## src/rtl/alu_mc.sv

```systemverilog
// Multi-cycle ALU: single-cycle logic/adder ops plus iterative shift-add MULU
// and restoring DIVU, all results registered behind a start/busy/done handshake.
//
// Handshake: an op is accepted on a rising edge where start_i=1 and busy_o=0;
// done_o pulses for exactly one cycle when result/hi/flags become valid, and is
// never high together with busy_o. start_i while busy_o=1 is dropped.
module alu_mc #(
  parameter int WIDTH = 32
) (
  input  logic             clk_i,
  input  logic             reset_i,
  input  logic             start_i,
  input  logic [2:0]       op_i,
  input  logic [WIDTH-1:0] a_i,
  input  logic [WIDTH-1:0] b_i,
  output logic             busy_o,
  output logic             done_o,
  output logic [WIDTH-1:0] result_o,
  output logic [WIDTH-1:0] hi_o,
  output logic             cout_o,
  output logic             zero_o,
  output logic             set_o,
  output logic             overflow_o,
  output logic             divz_o,
  output logic [1:0]       state_o
);

  localparam int CW = $clog2(WIDTH) + 1;

  localparam logic [2:0] OP_AND  = 3'b000;
  localparam logic [2:0] OP_OR   = 3'b001;
  localparam logic [2:0] OP_ADD  = 3'b010;
  localparam logic [2:0] OP_XOR  = 3'b011;
  localparam logic [2:0] OP_MULU = 3'b100;
  localparam logic [2:0] OP_DIVU = 3'b101;
  localparam logic [2:0] OP_SUB  = 3'b110;
  localparam logic [2:0] OP_SLT  = 3'b111;

  typedef enum logic [1:0] {S_IDLE, S_MUL, S_DIV} state_t;

  state_t            state_q, state_d;
  logic [CW-1:0]     cnt_q, cnt_d;
  logic [WIDTH-1:0]  work_hi_q, work_hi_d;
  logic [WIDTH-1:0]  work_lo_q, work_lo_d;
  logic [WIDTH-1:0]  opnd_q, opnd_d;
  logic [WIDTH-1:0]  result_q, result_d;
  logic [WIDTH-1:0]  hi_q, hi_d;
  logic              cout_q, cout_d;
  logic              zero_q, zero_d;
  logic              set_q, set_d;
  logic              ovf_q, ovf_d;
  logic              divz_q, divz_d;
  logic              done_q, done_d;

  // Shared adder; op[2] selects subtraction (two's complement of b).
  logic [WIDTH-1:0]  add_bin;
  logic              add_cin;
  logic [WIDTH:0]    add_full;
  logic [WIDTH-1:0]  add_sum;
  logic              add_ovf;
  logic              add_set;

  always_comb begin
    add_bin  = op_i[2] ? ~b_i : b_i;
    add_cin  = op_i[2];
    add_full = {1'b0, a_i} + {1'b0, add_bin} + {{WIDTH{1'b0}}, add_cin};
    add_sum  = add_full[WIDTH-1:0];
    add_ovf  = (a_i[WIDTH-1] == add_bin[WIDTH-1]) && (add_sum[WIDTH-1] != a_i[WIDTH-1]);
    add_set  = add_sum[WIDTH-1] ^ add_ovf;
  end

  // Multiply step: work_hi:work_lo holds partial product over the multiplier.
  logic [WIDTH:0]     mul_sum;
  logic [2*WIDTH-1:0] mul_next;
  // Divide step: work_hi is the partial remainder, work_lo shifts dividend out / quotient in.
  logic [WIDTH:0]     div_shift;
  logic               div_ge;
  logic [WIDTH-1:0]   div_rem;
  logic [WIDTH-1:0]   div_quo;

  always_comb begin
    mul_sum   = {1'b0, work_hi_q} + (work_lo_q[0] ? {1'b0, opnd_q} : {(WIDTH+1){1'b0}});
    mul_next  = {mul_sum, work_lo_q[WIDTH-1:1]};
    div_shift = {work_hi_q, work_lo_q[WIDTH-1]};
    div_ge    = div_shift >= {1'b0, opnd_q};
    div_rem   = div_ge ? (div_shift[WIDTH-1:0] - opnd_q) : div_shift[WIDTH-1:0];
    div_quo   = {work_lo_q[WIDTH-2:0], div_ge};
  end

  always_comb begin
    state_d   = state_q;
    cnt_d     = cnt_q;
    work_hi_d = work_hi_q;
    work_lo_d = work_lo_q;
    opnd_d    = opnd_q;
    result_d  = result_q;
    hi_d      = hi_q;
    cout_d    = cout_q;
    zero_d    = zero_q;
    set_d     = set_q;
    ovf_d     = ovf_q;
    divz_d    = divz_q;
    done_d    = 1'b0;

    case (state_q)
      S_IDLE: begin
        if (start_i) begin
          if (op_i == OP_MULU) begin
            state_d   = S_MUL;
            cnt_d     = '0;
            work_hi_d = '0;
            work_lo_d = a_i;
            opnd_d    = b_i;
          end else if (op_i == OP_DIVU && b_i != '0) begin
            state_d   = S_DIV;
            cnt_d     = '0;
            work_hi_d = '0;
            work_lo_d = a_i;
            opnd_d    = b_i;
          end else begin
            done_d = 1'b1;
            hi_d   = '0;
            cout_d = 1'b0;
            set_d  = 1'b0;
            ovf_d  = 1'b0;
            divz_d = 1'b0;
            case (op_i)
              OP_AND:         result_d = a_i & b_i;
              OP_OR:          result_d = a_i | b_i;
              OP_XOR:         result_d = a_i ^ b_i;
              OP_ADD, OP_SUB: result_d = add_sum;
              OP_SLT:         result_d = {{(WIDTH-1){1'b0}}, add_set};
              default: begin
                // Only DIVU by zero reaches here.
                result_d = '1;
                hi_d     = a_i;
                divz_d   = 1'b1;
              end
            endcase
            if (op_i == OP_ADD || op_i == OP_SUB || op_i == OP_SLT) begin
              cout_d = add_full[WIDTH];
              set_d  = add_set;
              ovf_d  = add_ovf;
            end
            zero_d = (result_d == '0);
          end
        end
      end
      S_MUL: begin
        cnt_d     = cnt_q + CW'(1);
        work_hi_d = mul_next[2*WIDTH-1:WIDTH];
        work_lo_d = mul_next[WIDTH-1:0];
        if (cnt_q == CW'(WIDTH-1)) begin
          state_d  = S_IDLE;
          done_d   = 1'b1;
          result_d = mul_next[WIDTH-1:0];
          hi_d     = mul_next[2*WIDTH-1:WIDTH];
          zero_d   = (mul_next[WIDTH-1:0] == '0);
          cout_d   = 1'b0;
          set_d    = 1'b0;
          ovf_d    = 1'b0;
          divz_d   = 1'b0;
        end
      end
      S_DIV: begin
        cnt_d     = cnt_q + CW'(1);
        work_hi_d = div_rem;
        work_lo_d = div_quo;
        if (cnt_q == CW'(WIDTH-1)) begin
          state_d  = S_IDLE;
          done_d   = 1'b1;
          result_d = div_quo;
          hi_d     = div_rem;
          zero_d   = (div_quo == '0);
          cout_d   = 1'b0;
          set_d    = 1'b0;
          ovf_d    = 1'b0;
          divz_d   = 1'b0;
        end
      end
      default: state_d = S_IDLE;
    endcase
  end

  always_ff @(posedge clk_i) begin
    if (reset_i) begin
      state_q   <= S_IDLE;
      cnt_q     <= '0;
      work_hi_q <= '0;
      work_lo_q <= '0;
      opnd_q    <= '0;
      result_q  <= '0;
      hi_q      <= '0;
      cout_q    <= 1'b0;
      zero_q    <= 1'b0;
      set_q     <= 1'b0;
      ovf_q     <= 1'b0;
      divz_q    <= 1'b0;
      done_q    <= 1'b0;
    end else begin
      state_q   <= state_d;
      cnt_q     <= cnt_d;
      work_hi_q <= work_hi_d;
      work_lo_q <= work_lo_d;
      opnd_q    <= opnd_d;
      result_q  <= result_d;
      hi_q      <= hi_d;
      cout_q    <= cout_d;
      zero_q    <= zero_d;
      set_q     <= set_d;
      ovf_q     <= ovf_d;
      divz_q    <= divz_d;
      done_q    <= done_d;
    end
  end

  assign busy_o     = (state_q != S_IDLE);
  assign done_o     = done_q;
  assign result_o   = result_q;
  assign hi_o       = hi_q;
  assign cout_o     = cout_q;
  assign zero_o     = zero_q;
  assign set_o      = set_q;
  assign overflow_o = ovf_q;
  assign divz_o     = divz_q;
  assign state_o    = state_q;

endmodule
```

## config.mk

```make
export PLATFORM = asap7
export DESIGN_NAME = alu_mc
export DESIGN_NICKNAME = d
export VERILOG_FILES = /design/src/rtl/alu_mc.sv
export SDC_FILE = /design/constraint.sdc
export NUM_CORES = 1
export LEC_CHECK = 0
export ABC_AREA = 0
export ABC_CLOCK_PERIOD_IN_PS = 1320
export BUFFER_PORTS_ARGS = -buffer_cell BUFx4_ASAP7_75t_R
export CORE_MARGIN = 1
export CORE_UTILIZATION = 68
export CORNER = TC
export DETAILED_ROUTE_END_ITERATION = 6
export PLACE_DENSITY = 0.89
export SLEW_MARGIN = 5
export SYNTH_ARGS = -nofsm -noshare
export SYNTH_HDL_FRONTEND = slang
export SYNTH_SLANG_ARGS = --single-unit
```

## constraint.sdc

```tcl
# times in ps, capacitances in fF
create_clock -name clk_i -period 1320 [get_ports clk_i]
set_input_delay 0 -clock clk_i [delete_from_list [all_inputs] [get_ports clk_i]]
set_output_delay 0 -clock clk_i [all_outputs]
set_load 5 [all_outputs]
```

# Word level (Yosys, flattened, before mapping)
# Index checks and enable logic that the tools add are counted.
[totals]
inputBits = 70
ramBits = 0
rom_bits = 0
n_memories = 0
register_bits = 174
wordCells = 138
latch_bits = 0
[op_classes]
bitwise_logic = 5
shifts = 0
muxes = 72
n_mul = 0
n_addsub = 5
n_reduce_logical = 23
n_eq_ne = 19
n_lt_le_gt_ge = 1
div_mod_pow = 0
[op_table]
columns = ["op", "n"]
rows = [
  ["$mux 32", 26],
  ["$pmux 32 s3", 4],
  ["$pmux 32 s5", 1],
  ["$logic_not 32->1", 3],
  ["$add 32x32->33", 2],
  ["$add 33x1->33", 1],
  ["$ge 33x32->1", 1],
  ["$and 32x32->32", 1],
  ["$not 32->32", 1],
  ["$or 32x32->32", 1],
  ["$reduce_bool 32->1", 1],
  ["$sub 32x32->32", 1],
  ["$xor 32x32->32", 1],
  ["$mux 1", 26],
  ["$mux 6", 3],
  ["$eq 3x3->1 const B", 4],
  ["$pmux 6 s2", 1],
  ["$reduce_and 3->1", 4],
  ["$ne 2x2->1 const B", 5],
  ["$pmux 1 s2", 5],
  ["$mux 2", 4],
  ["$add 6x1->6 const B", 1],
  ["$eq 3x2->1 const B", 2],
  ["$eq 6x5->1 const B", 1],
  ["other kinds (20)", 25],
]

# Longest topological paths before layout
[logic_depth]
depth_word = 17
ltp_mapped = 22
ltp_nobuf = 17

# Worst setup path before layout
# No wires, ideal clock.
[synth_path]
path_type = "register -> register"
startpoint = "reg work_lo_q[0]"
endpoint = "reg hi_q[29] (netlist: hi_o[29])"
setup_time_ps = 6.8
stages_incl_launch_ff = 23
slack_ps = 571.8
period_less_slack_ps = 748.2
arrival_ps = 741.4
t_required_ps = 1313.2
path_buffers = 7
path_cell_list = "DFFHQNx1 BUFx2 BUFx2 BUFx2 BUFx2 BUFx2 BUFx2 BUFx2 NOR2x1 FAx1 AO221x1 OA21x2 OA21x2 OAI22x1 AO32x1 AND3x1 OA31x2 AOI221x1 OA21x2 OA31x2 XNOR2x2 AO32x1 OA211x2"
[synth_between]
elab_chain_cells = 4
[synth_rtl]
columns = ["item", "line", "rtl"]
rows = [
  ["start: declaration", "44", "logic [WIDTH-1:0] work_lo_q, work_lo_d;"],
  ["start signal: assignment", "204", "work_lo_q <= work_lo_d;"],
  ["$mux 32", "82", "mul_sum = {1'b0, work_hi_q} + (work_lo_q[0] ? {1'b0, opnd_q} : {(WIDTH+1){1'b0}});"],
  ["$add 32x32->33", "82", ""],
  ["$mux 32", "153", "if (cnt_q == CW'(WIDTH-1)) begin"],
  ["$pmux 32 s3", "105", "case (state_q)"],
  ["end signal: assignment", "207", "hi_q <= hi_d;"],
  ["end: declaration", "47", "logic [WIDTH-1:0] hi_q, hi_d;"],
]
# Every way passes these cells. The select of a mux whose other input is x is not followed.
# A chain may end at the register's enable or synchronous reset.

# Worst setup path in the final report
[layout_path]
startpoint = "reg work_lo_q[0]"
endpoint = "reg hi_q[30] (netlist: hi_o[30])"
# The elaborated chain is that of the path after synthesis.

==> metrics.cfg <==
[status]
status = finished, final reports clean

[sta]
slew_viol_final = 0
fin_skew_ps = 8.26
tightestPinTransition_ps = 274
period_share = 0.503
hold_violations = 0
slew_headroom = 0.142
rsz0062_at_grt = no
fin_setup_tns_ps = 0
finalCriticalPeriod_ps = 664
fmax_ghz = 1.51
setup_viol_count_final = 0

[cells_and_area]
synthToLayoutAreaGrowth_pct = 7.71
stdcell_area_um2 = 323
nets = 2799
final_common_cell = INVx1
layout_common_cells = 251 x INVx1, 224 x AO21x1, 203 x AND2x2
drive_gt1_frac = 0.435
post-route-util = 0.742
num_antenna_cells = 0

[setup_path]
startpoint_type = flop
crit_top_cell = AO21x1
cp-startpoint = work_lo_q[0]
slowest_stage = DFFHQNx2
worst-path-buf-inv = 2
crit_family = compound AO/OA/AOI/OAI gates
crit_chain = BUFx3 > NOR2x1 > AND2x2 > AO21x1 > AO22x1 > AOI22x1 > OAI22x1 > AO21x1 > AO21x1 > AO221x1 > AO21x1 > AO32x1 > AOI211x1 > AOI221x1 > BUFx2
required_ps = 1405
cp-end-kind = flop
r2r_start = work_lo_q[0]
cp.arrival_ps = 749
crit_fanout = 43
worstSetupPathType = flop to flop
critPathMaxStageDelay_ps = 114

[drt]
antenna_left = 0
drt-wirelength-per-cell_um = 2.90
firstDrtPassIters = 4
dr_wl_m3_um = 4070
drc = 0
drtIter0Drc = 882
m4WireLength_um = 1530
vias = 26400
wl_um = 8400
routed_via_density = 9.12
wirelength_m2_um = 2390

[clock_tree]
clk_pin_slew_ps = 19
ctsLongestPathBuffers = 2
cts_root_buffer = BUFx4
cts-buffers-inserted = 17
cts_setup_buffers = 0
post_cts_resize_count = 0
clkLatencyLatePin_ps = 94
cts-htree-levels = 4
cts_tree = done
clock_sinks = 174

[global_routing]
grt.total_usage = 0.185
grt_pass1_wl_um = 12500
grt_max_degree = 63
first_global_vias = 23300
grt_remaining_overflow = 0

[pwr]
ir_worst_vdd_v = 0.00171
power_uw = 680
p_leak_uw = 0.292
power_frac_comb = 0.491
p_switching_uw = 254
p_seq_frac = 0.281
powerDensity_nw_per_um2 = 2110
internal-power_uw = 426
clkPwrFrac = 0.228
switching_share = 0.373

[synthesis]
synth_area_per_cell_um2 = 0.116
synth_xor_area_frac = 0.119
ys_ff_latch = 174
synth_top_area_share = 0.169
synth_cell_types = 47
synth_compound_area_frac = 0.365
synth_fa_ha_area_frac = 0.0217
yosys_warnings = 1
synth_area_leaders = DFFHQNx1 17%, XNOR2x2 8.7%, AO21x1 6.5%
syn_area_um2 = 300
synth_top_area_cell = DFFHQNx1
synth_ff_type = DFFHQNx1
async_flop_share = 0
yosys.area_share.simple = 0.228
syn_nets = 2661
postSynthCellCount = 2588
synth_comb_area_leader = compound AO/OA/AOI/OAI gates
seq_area_frac_synth = 0.169

[run]
cap_violations = 0

[placed_design]
place_congestion = 0.641
io_buffers = 142
placed_area_um2 = 302
dp_hpwl_um = 5850

[floorplanning]
fp.coreArea_um2 = 436
io_pins = 143
die_h_um = 23.0
fp.dieW_um = 23.0
dieArea_um2 = 529
start_util = 0.689
rows = 77

[min_path]
min_from = a_i[3]
hp-class = input pin to flop

kinds of logic after synthesis:
kind of cell	Yosys count
fa+ha+maj	48
simple gates	751
xor+xnor	222
buf+inv	493
compound gates	900
flops	174
power by group through the flow:
stage | registers, µW | logic (µW) | clock network (µW)
after floorplan | 187 | 284 | 0
after global placement | 196 | 312 | 0
after detailed placement | 196 | 316 | 0
after CTS | 191 | 329 | 153
after global routing | 192 | 343 | 158
final | 191 | 334 | 155
sequential cells by signal, summed over array words and instances (netlist names):
name,count
opnd_q,32
zero_o,1
work_lo_q,32
overflow_o,1
divz_o,1
cout_o,1
result_o,32
state_o,2
work_hi_q,32
done_o,1
set_o,1
hi_o,32
cnt_q,6
stage by stage:
step,setup WS [ps],instances,hold WS (ps)
2_1_floorplan,572,2588,13.8
3_3_place_gp,681,2661,48.9
3_5_place_dp,669,2661,50.0
4_1_cts,673,2892,0.963
5_1_grt,647,2892,1.06
6_report,656,2892,3.99
path summary, 6_finish.rpt:
check | endpoint | slack, ps | depth (start not counted)
worst min register to register | result_o[22] | 58 | 1
worst max register to register | hi_o[30] | 656 | 15
worst min-delay path | work_lo_q[3] | 4 | 6
worst max-delay path | hi_o[30] | 656 | 15
area by class of cell:
class                      instances  area (µm²)
tap                              154        4.49
timing repair buffer             360        30.6
fill                            1958         112
multi-input combinational       1921         220
clock buffer                      25        5.35
inverter                         252        11.0
clock inverter                     6       0.875
sequential                       174        50.8
cells in the mapped netlist (2+ instances only):
library cell,instances
XNOR2x2,162
BUFx3,9
BUFx2,222
NOR3x1,6
OA222x2,3
OR5x1,9
OA211x2,125
INVx1,251
AND5x1,8
DFFHQNx1,174
AO222x2,3
NOR2x1,111
MAJx2,45
XOR2x2,60
AOI221x1,32
AND2x2,203
AOI21x1,78
AO211x2,4
BUFx5,2
BUFx6f,5
OR4x1,30
AO22x1,26
AO221x1,58
BUFx4,2
AO32x1,24
OA31x2,8
NAND3x1,11
FAx1,3
OAI21x1,89
OA22x2,37
OR2x2,53
OAI22x1,8
OA221x2,3
AND3x1,80
NAND2x1,138
AOI22x1,38
AND4x1,36
AOI211x1,48
AO21x1,224
OA21x2,88
OR3x1,66
routing by layer:
metal,track usage,part of all wire,vias up
M7,0.00138,0.00071,-
M6,0.000234,0.0023,2
M5,0.0548,0.045,22
M4,0.0552,0.18,426
M3,0.381,0.48,2726
M2,0.409,0.28,13800
M1,-,-,9398
worst min-delay path: cells and delay by family:
family | cells | cell delay, ps
AOI/OAI and AO/OA | 2 | 34
buffers and inverters | 4 | 76
timing repair:
action | 4_1_cts | 5_1_grt
endpoints found under the hold margin | 136 | 0
hold buffers | 200 | 0
endpoints found under the setup margin | 0 | 0
No activity file was read; power rests on OpenSTA's default activity.
